$ cat src/rtl/or_gate_core.sv
// rtl/or_gate_core.sv - bitwise OR with registered copy, reduction flag, sticky accumulator and hit counter
//
// Purpose: y = a | b is the zero-latency primary output and depends on nothing
// but a and b. The clocked side keeps a pipelined copy, a reduction flag, a
// per-bit sticky accumulator and a saturating hit counter for status/debug.
// Ports (a, b, y first so a positional (a, b, y) hookup works as a plain gate):
//   a, b      in  WIDTH  operands
//   y         out WIDTH  combinational a | b
//   clk       in  1      rising-edge clock
//   rst       in  1      synchronous active-high reset of all registers
//   clr       in  1      synchronous clear of sticky_q and hit_cnt
//   y_q       out WIDTH  a | b sampled at the previous edge
//   any_q     out 1      |(a | b) sampled at the previous edge
//   sticky_q  out WIDTH  OR of every y since the last reset or clear
//   hit_cnt   out CNT_W  cycles with any bit set, saturating at all-ones

module or_gate_core #(
  parameter int WIDTH = 1,
  parameter int CNT_W = 8
) (
  input  logic [WIDTH-1:0] a,
  input  logic [WIDTH-1:0] b,
  output logic [WIDTH-1:0] y,
  input  logic             clk,
  input  logic             rst,
  input  logic             clr,
  output logic [WIDTH-1:0] y_q,
  output logic             any_q,
  output logic [WIDTH-1:0] sticky_q,
  output logic [CNT_W-1:0] hit_cnt
);

  localparam logic [CNT_W-1:0] CNT_MAX = '1;

  logic any;

  // No masking: X/Z on an operand propagates with plain | semantics.
  assign y   = a | b;
  assign any = |y;

  always_ff @(posedge clk) begin
    if (rst) begin
      y_q      <= '0;
      any_q    <= 1'b0;
      sticky_q <= '0;
      hit_cnt  <= '0;
    end else begin
      // The pipelined copy follows the inputs even while clr is asserted.
      y_q   <= y;
      any_q <= any;
      if (clr) begin
        // clr beats a same-cycle hit: that hit is neither counted nor accumulated.
        sticky_q <= '0;
        hit_cnt  <= '0;
      end else begin
        sticky_q <= sticky_q | y;
        if (any && (hit_cnt != CNT_MAX)) begin
          hit_cnt <= hit_cnt + 1'b1;
        end
      end
    end
  end

endmodule

$ cat config.mk
export PLATFORM = ihp-sg13g2
export DESIGN_NAME = or_gate_core
export DESIGN_NICKNAME = d
export VERILOG_FILES = /design/src/rtl/or_gate_core.sv
export SDC_FILE = /design/constraint.sdc
export NUM_CORES = 1
export LEC_CHECK = 0
export BUFFER_PORTS_ARGS = -buffer_cell sg13g2_buf_2
export CORE_AREA = 18 18 81 84
export DETAILED_ROUTE_END_ITERATION = 8
export DIE_AREA = 0 0 99 102
export GPL_ROUTABILITY_DRIVEN = 0
export GPL_TIMING_DRIVEN = 0
export PLACE_DENSITY = 0.52
export SETUP_SLACK_MARGIN = 0.5
export SLEW_MARGIN = 20
export SYNTH_ARGS = -nofsm -noshare
export SYNTH_HDL_FRONTEND = slang
export SYNTH_SLANG_ARGS = --single-unit
$ cat constraint.sdc
create_clock -name clk -period 1.8 [get_ports clk]
set_clock_uncertainty 0.05 [all_clocks]
set_input_delay 0.18 -clock clk [delete_from_list [all_inputs] [get_ports clk]]
set_output_delay 0.18 -clock clk [all_outputs]
set_load 0.01 [all_outputs]
# Word level (Yosys, flattened, before mapping)

Cells that the tools add are included.
W data, S select, Z words.

Register bits: 10
Input bits: 5
Output and inout bits: 12

Add/sub/neg operators: 1
Equal/unequal tests: 1
Bitwise logic cells: 2
Reduce and logical (&&, ||, !) cells: 2

Operator list:

| cell                  | count |
|---|---|
| $add A8 B1 Y8 const B | 1 |
| $ne A8 B8 Y1 const B  | 1 |
| $or A1 B1 Y1          | 2 |
| $reduce_or A2 Y1      | 1 |
| $logic_and A1 B1 Y1   | 1 |

# Logic depth before layout (Yosys ltp)

Gate-level depths: netlist of run 1.

Depth in word-level cells: 2
Depth in mapped cells: 4

# Worst setup path after synthesis of run 1

Ideal clock, no wire load.

Kind: register to register
From: register hit_cnt[2]
To: register hit_cnt[5]
Arrival: 0.708 ns
Setup slack: 0.919 ns
Cell stages (with the launch flop): 5
Cell sequence: dfrbpq_1 > nand2_1 > nor3_2 > and4_1 > nor3_2

Word-level cells in the longest chain between the ends: 2

RTL lines:

| element                                                               | RTL line | source |
|---|---|---|
| start: declaration                                                    | 30       | `output logic [CNT_W-1:0] hit_cnt` |
| start signal: assignment                                              | 58       | `hit_cnt <= hit_cnt + 1'b1;` |
| parallel branches: the longest is 2 deep, another holds $add A8 B1 Y8 | --       |  |

Several ways; the timed one is not identified.
A chain may end at the register's enable or synchronous reset.

# Worst setup path in the final report of run 1

From: register hit_cnt[0]
To: register hit_cnt[5]

The elaborated chain is that of the path after synthesis.

==> run_results.csv, run 1 <==
group,metric,value,unit
route,drt-vias-per-instance,5.10,
yosys,synthesis.instances,53,
sta,fmax,1070,MHz
sta,tightest_slew,0.311,ns
global_routing,first_global_vias,431,
yosys,leading_cell_types_by_total_area_after_synthesis,"dfrbpq_1, a21oi_1, nor3_2",
clocking,clock_tree.root_cell,"buf_2",
setup_path,rrSetupSlack,0.86,ns
sta,setup-tns-final,0,ns
clocking,clock_tree.buffer_depth,2,
global_routing,globalRouteTotalUtil,0.0253,
sta,setup_repair_after_global_routing_missed_its_margin,"no",
yosys,synth_cell_types,19,
clocking,post_cts_hold_buffer_count,0,
clocking,clock_sinks,10,
global_routing,grt_antenna_before_repair,0,
floorplan,fp.coreArea,4010,sq um
pwr,static-leakage-power,179,nW
route,routed_wl,1.62,mm
setup_path,worst_r2r_endpoint,"hit_cnt[5]",
yosys,netlist.area_leader.share,0.544,
layout,multi_input_area,372,sq um
setup_path,timing.critical_path.to,"hit_cnt[5]",
global_routing,grt_overflow_total,0,
route,detailroute.via_count,413,
layout,ff_latch_area,490,sq um
clocking,clkLatencyLatePin,0.16,ns
yosys,synthesis.area_per_instance,17.0,sq um
sta,drv_fanout,0,
route,detailedRoute.firstPassIterationCount,4,
placement,dp.final_hpwl,1.33,mm
setup_path,ff2ff_path_depth,4,
setup_path,cp_data_required_time,1.80,ns
setup_path,crit_type,"flip-flop to flip-flop",
layout,drive_above_1_share,0.296,
layout,n_antenna_cell,0,
layout,number_of_fill_cells,294,
route,drc_errors,0,
sta,timing_hold_violations_final,0,
job,timing.max_cap.violations,0,
layout,final_common_cell,"buf_2",
sta,timing.slew.headroom,0.876,
floorplan,dieArea,10100,sq um
global_routing,grt_start_max_net_pins,8,
setup_path,timing.critical_path.fanout_max,5,
yosys,post_synthesis_cell_area,900,sq um
clocking,cts_made_buffers,3,
sta,finalSetupViolCount,0,
yosys,synthesis.yosys.warnings,1,
clocking,htree_num_levels,1,
layout,most_used_cells_in_the_layout_excluding_fill_and_tap_cells,"buf_2, dfrbpq_1, tiehi",
layout,design.final.nets,88,
sta,layout_worst_path_cycle_share,0.521,
floorplan,fp-row-count,17,
setup_path,cp.arrival,0.94,ns
pwr,worst_ir_drop_vdd,0.983,mV
sta,final.min_clock_period,0.937,ns
yosys,synth-seq-cells,10,
outcome,run_status,"completed",
route,final_antenna_net_count,0,
global_routing,grt_first_pass_wirelength,2.74,mm
setup_path,r2r_start,"hit_cnt[0]",
clocking,tritoncts_clock_tree,"done",
floorplan,fp.dieH,102,um
yosys,seq_area_frac_synth,0.544,
route,number_of_drc_violations_after_detailed_routing_iteration_0,9,
sta,final-max-slew-violation-count,0,
floorplan,design.portCount,17,
clocking,cts_post_setup_buffers_inserted,0,
route,drt-wirelength-per-cell,20.0,um
yosys,synthDominantAreaCellType,"dfrbpq_1",
floorplan,initial_core_utilization,0.224,
worst_hold_path,min-delay-path-class,"input port to flip-flop",
placement,buffer_ports.inserted,16,
floorplan,tap-cell-count,0,
setup_path,cp-start-kind,"flip-flop",
clocking,cts.clk_slew.worst_paths,0.06,ns
clocking,cts_repair_resized_insts,0,
pwr,power.density,358,nW/um^2
floorplan,die_x,99,um
setup_path,worstSetupEndpointType,"flip-flop",
layout,syn_to_final_growth,26.4,%
layout,post-route-cell-area,1140,sq um
setup_path,first_element_of_the_critical_path,"hit_cnt[0]",
placement,dpl_cell_area,1110,sq um
==> cells by family (layout without fill, tap and decap cells) <==
family                 after synthesis  in the layout  share of synthesized area
and+or+nand+nor                     25             25                      0.292
AOI/OAI and AO/OA                   12             12                      0.121
DFF                                 10             10                      0.544
buffers and inverters                5             24                     0.0343
other                                1             10                    0.00806
==> layer usage <==
metal	wire length [um]	vias up	track usage	share of wire
Metal5	0	-	0	0
Metal4	18	0	0	0.011
Metal3	696	6	0.0405	0.43
Metal2	906	169	0.0630	0.56
Metal1	-	238	-	-
==> critical path, stage by stage (launching register included) <==
cell and delay [ns]:
dfrbpq_1 0.21, o21ai_1 0.17, nor3_2 0.16, and4_1 0.21, nor3_2 0.03
==> power breakdown <==
part	switching (W)	total (W)	internal, W
Sequential	0.00000148	0.000304	0.000303
Combinational	0.0000131	0.0000217	0.00000860
Clock	0.0000481	0.0000815	0.0000333
==> area by class of cell <==
type / count / share of cell area
multi-input cells: 37 / 0.327
tie cells: 10 / 0.0638
plain buffers: 2 / 0.0128
repair buffers: 16 / 0.128
flip-flops and latches: 10 / 0.431
inverters: 3 / 0.0144
clock buffers: 3 / 0.0239
==> registers in the layout, summed over array words and instances (netlist names) <==
| register | flops |
|---|---|
| hit_cnt | 8 |
| sticky_q | 1 |
| any_q | 1 |
==> worst min path at each step <==
stage,startpoint,to,depth (start not counted)
floorplan,rst,any_q,1
global placement,sticky_q,sticky_q,2
detailed placement,sticky_q,sticky_q,2
CTS,rst,any_q,2
global route,rst,any_q,2
finish,rst,any_q,2
==> Yosys cell counts <==
cell type and number:
a21oi_1 8, and2_1 1, and4_1 2, buf_1 2
dfrbpq_1 10, inv_1 3, nand2_1 3, nand3_1 1
nand3b_1 1, nand4_1 1, nor2_1 6, nor2_2 1
nor2b_1 3, nor3_1 1, nor3_2 3, nor4_2 1
o21ai_1 4, or2_1 1, tiehi 1
==> through the flow <==
stage | worst slack, ns | std cells | util | hold slack [ns] | power (W)
global route | 0.784 | 81 | 0.284 | 0.0961 | 0.000425
detailed placement | 0.816 | 78 | 0.277 | 0.232 | 0.000332
CTS | 0.866 | 81 | 0.284 | 0.0922 | 0.000410
finish | 0.863 | 81 | 0.284 | 0.0912 | 0.000408
global placement | 0.794 | 78 | 0.277 | 0.232 | 0.000331
floorplan | 0.919 | 62 | - | 0.186 | 0.000320
No activity file was read; power rests on OpenSTA's default activity.
==> inputs of run 2 (changes only) <==
Settings changed: ABC_AREA from default to 1, PLACE_DENSITY 0.52 to 0.55.
Clock period 1.8 ns to 0.8 ns, I/O delays scaled along.
==> run 2 against run 1 <==
The run now ends with hold timing, setup timing unresolved. Routed wire length increased by 36%. Count of clock-buffer cells in the layout did not move. First-iteration DRC count rose to 5.8 times the previous value. Synthesized cell count up 23%. Via count increased by 31%. Total power rose by 150%. Flip-flop and latch count unchanged. Largest cell class is now buffers.
==> run_results.csv, run 2 <==
group,metric,value,unit
floorplan,fp.coreArea,4010,sq um
sta,final-max-slew-violation-count,0,
layout,most_used_cells_in_the_layout_excluding_fill_and_tap_cells,"buf_1, buf_2, dfrbpq_2, tiehi",
setup_path,worstSetupEndpointType,"flip-flop",
global_routing,grt_antenna_before_repair,0,
sta,setup_repair_after_global_routing_missed_its_margin,"yes",
yosys,netlist.area_leader.share,0.517,
route,drt-wirelength-per-cell,19.5,um
placement,dp.final_hpwl,1.39,mm
floorplan,fp.dieH,102,um
floorplan,tap-cell-count,0,
sta,drv_fanout,0,
setup_path,cp_data_required_time,0.80,ns
setup_path,timing.critical_path.fanout_max,6,
sta,finalWorstSetupSlack,-0.212,ns
yosys,synth.cells.most_frequent,"dfrbpq_1, inv_1, nand2_1, a21oi_1, nor2_1",
yosys,synth-seq-cells,10,
global_routing,grt_start_max_net_pins,8,
floorplan,die_x,99,um
sta,setup-tns-final,-1.42,ns
layout,reg_top3,"hit_cnt (8), any_q (1), sticky_q (1)",
clocking,clock_tree.buffer_depth,2,
global_routing,grt_first_pass_wirelength,3.44,mm
route,detailroute.via_count,541,
route,final_antenna_net_count,0,
placement,dpl_cell_area,1210,sq um
pwr,static-leakage-power,158,nW
sta,layout_worst_path_cycle_share,1.26,
pwr,sum_of_internal_switching_and_leakage_power,0.00100,W
yosys,synth_cell_types,16,
clocking,cts_made_buffers,3,
job,timing.max_cap.violations,0,
yosys,synthDominantAreaCellType,"dfrbpq_1",
setup_path,cp.arrival,1.01,ns
outcome,run_status,"finished with violations",
worst_hold_path,min-delay-path-class,"input port to flip-flop",
layout,design.final.nets,120,
route,metal2Wirelength,1.28,mm
yosys,synthesis.area_per_instance,14.6,sq um
yosys,synthesis.instances,65,
clocking,clock_sinks,10,
sta,tightest_slew,0.172,ns
floorplan,initial_core_utilization,0.236,
yosys,seq_area_frac_synth,0.517,
yosys,postSynth.topFlopCell,"dfrbpq_1",
yosys,post_synthesis_cell_area,947,sq um
setup_path,cp-start-kind,"flip-flop",
route,number_of_drc_violations_after_detailed_routing_iteration_0,52,
clocking,clock_tree.root_cell,"buf_2",
route,detailroute.wirelength.metal3,877,um
sta,finalSetupViolCount,8,
layout,final_common_cell,"buf_1",
yosys,leading_cell_types_by_total_area_after_synthesis,"dfrbpq_1, a21oi_1, nand2_1",
route,routed_wl,2.20,mm
clocking,htree_num_levels,1,
sta,timing.slew.headroom,0.931,
global_routing,first_global_vias,558,
pwr,worst_ir_drop_vdd,3.17,mV
global_routing,grt_overflow_total,0,
floorplan,dieArea,10100,sq um
layout,n_antenna_cell,0,
clocking,cts.clk_slew.worst_paths,0.06,ns
sta,final.min_clock_period,1.01,ns
route,drt-vias-per-instance,4.79,
layout,top_register,"hit_cnt",
route,routed-wl-metal4,41,um
yosys,synthesis.yosys.warnings,1,
route,detailedRoute.firstPassIterationCount,4,
placement,buffer_ports.inserted,16,
floorplan,design.portCount,17,
floorplan,fp-row-count,17,
layout,syn_to_final_growth,77.8,%
sta,fmax,988,MHz
layout,largest_reg_flops,8,
layout,fin_util,0.420,
sta,finalHoldWorstSlack,-0.00772,ns
clocking,tritoncts_clock_tree,"done",
layout,drive_above_1_share,0.442,
pwr,power.density,594,nW/um^2
setup_path,crit_type,"flip-flop to flip-flop",
sta,timing_hold_violations_final,1,
route,drc_errors,0,
clocking,clkLatencyLatePin,0.16,ns
global_routing,globalRouteTotalUtil,0.0309,
layout,post-route-cell-area,1680,sq um
outcome,violations,"hold timing, setup timing",
-- run 2: changes by cell type after synthesis, moves of 2 or more --
cell / previous run / this run
xnor2_1: 0 / 3
nand3_1: 1 / 6
o21ai_1: 4 / 0
nor3_2: 3 / 1
nand2_1: 3 / 10
and4_1: 2 / 0
inv_1: 3 / 10
nand2_2: 0 / 2
nor2b_1: 3 / 0
-- run 2: what timing repair did --
item,in CTS,in global routing
gates resized for setup,18,10
endpoints found under the setup margin,21,22
setup buffers,16,3
endpoints found under the hold margin,1,1
gates cloned,0,0
pin swaps,5,5
-- run 2: critical path, cell delays in order (launching register included) --
cell	delay [ns]
dfrbpq_2	0.22
inv_2	0.05
nor3_2	0.12
nand4_1	0.18
nand2_2	0.13
nand2_1	0.08
a21oi_2	0.07
-- run 2: final timing paths --
check / slack [ns] / cells past startpoint / to / from
setup / recovery: -0.21 / 6 / hit_cnt[4] / hit_cnt[3]
hold / removal: -0.008 / 2 / any_q / rst
setup reg to reg: -0.21 / 6 / hit_cnt[4] / hit_cnt[3]
hold reg to reg: 0.28 / 2 / hit_cnt[7] / hit_cnt[7]
-- run 2: per-layer routing --
metal,GRT usage,vias to the layer above,part of all wire
Metal5,0,-,0
Metal4,0,0,0.019
Metal3,0.0479,8,0.40
Metal2,0.0785,230,0.58
Metal1,-,303,-
-- run 2: kinds of logic (layout without fill, tap and decap cells) --
logic type | Yosys count | after routing | synth area share
and+or+nand+nor | 31 | 31 | 0.280
buffers and inverters | 12 | 51 | 0.0728
DFF | 10 | 10 | 0.517
AOI/OAI and AO/OA | 8 | 8 | 0.0766
xor gates and xnor gates | 3 | 3 | 0.0460
other | 1 | 10 | 0.00766
-- run 2: cell type report --
type	instances	area (sq um)
fillers	259	2330
multi-input cells	42	419
plain buffers	1	9.07
inverters	11	70.8
tie cells	10	72.6
clock buffers	3	27.2
repair buffers	36	577
flip-flops and latches	10	508
-- run 2: power breakdown --
group          total [W]  switching, W  internal [W]
Clock           0.000183      0.000108     0.0000748
Sequential      0.000693    0.00000573      0.000688
Combinational   0.000123     0.0000469     0.0000765
Total            0.00100      0.000161      0.000839
-- run 2: through the flow --
| stage | std cells | hold slack (ns) | setup slack [ns] |
|---|---|---|---|
| 6_report | 113 | -0.00772 | -0.212 |
| 5_1_grt | 113 | -0.0210 | -0.280 |
| 4_1_cts | 110 | -0.0174 | -0.173 |
| 3_5_place_dp | 91 | 0.162 | -0.307 |
| 3_3_place_gp | 90 | 0.165 | -0.318 |
| 2_1_floorplan | 74 | 0.0858 | -0.155 |
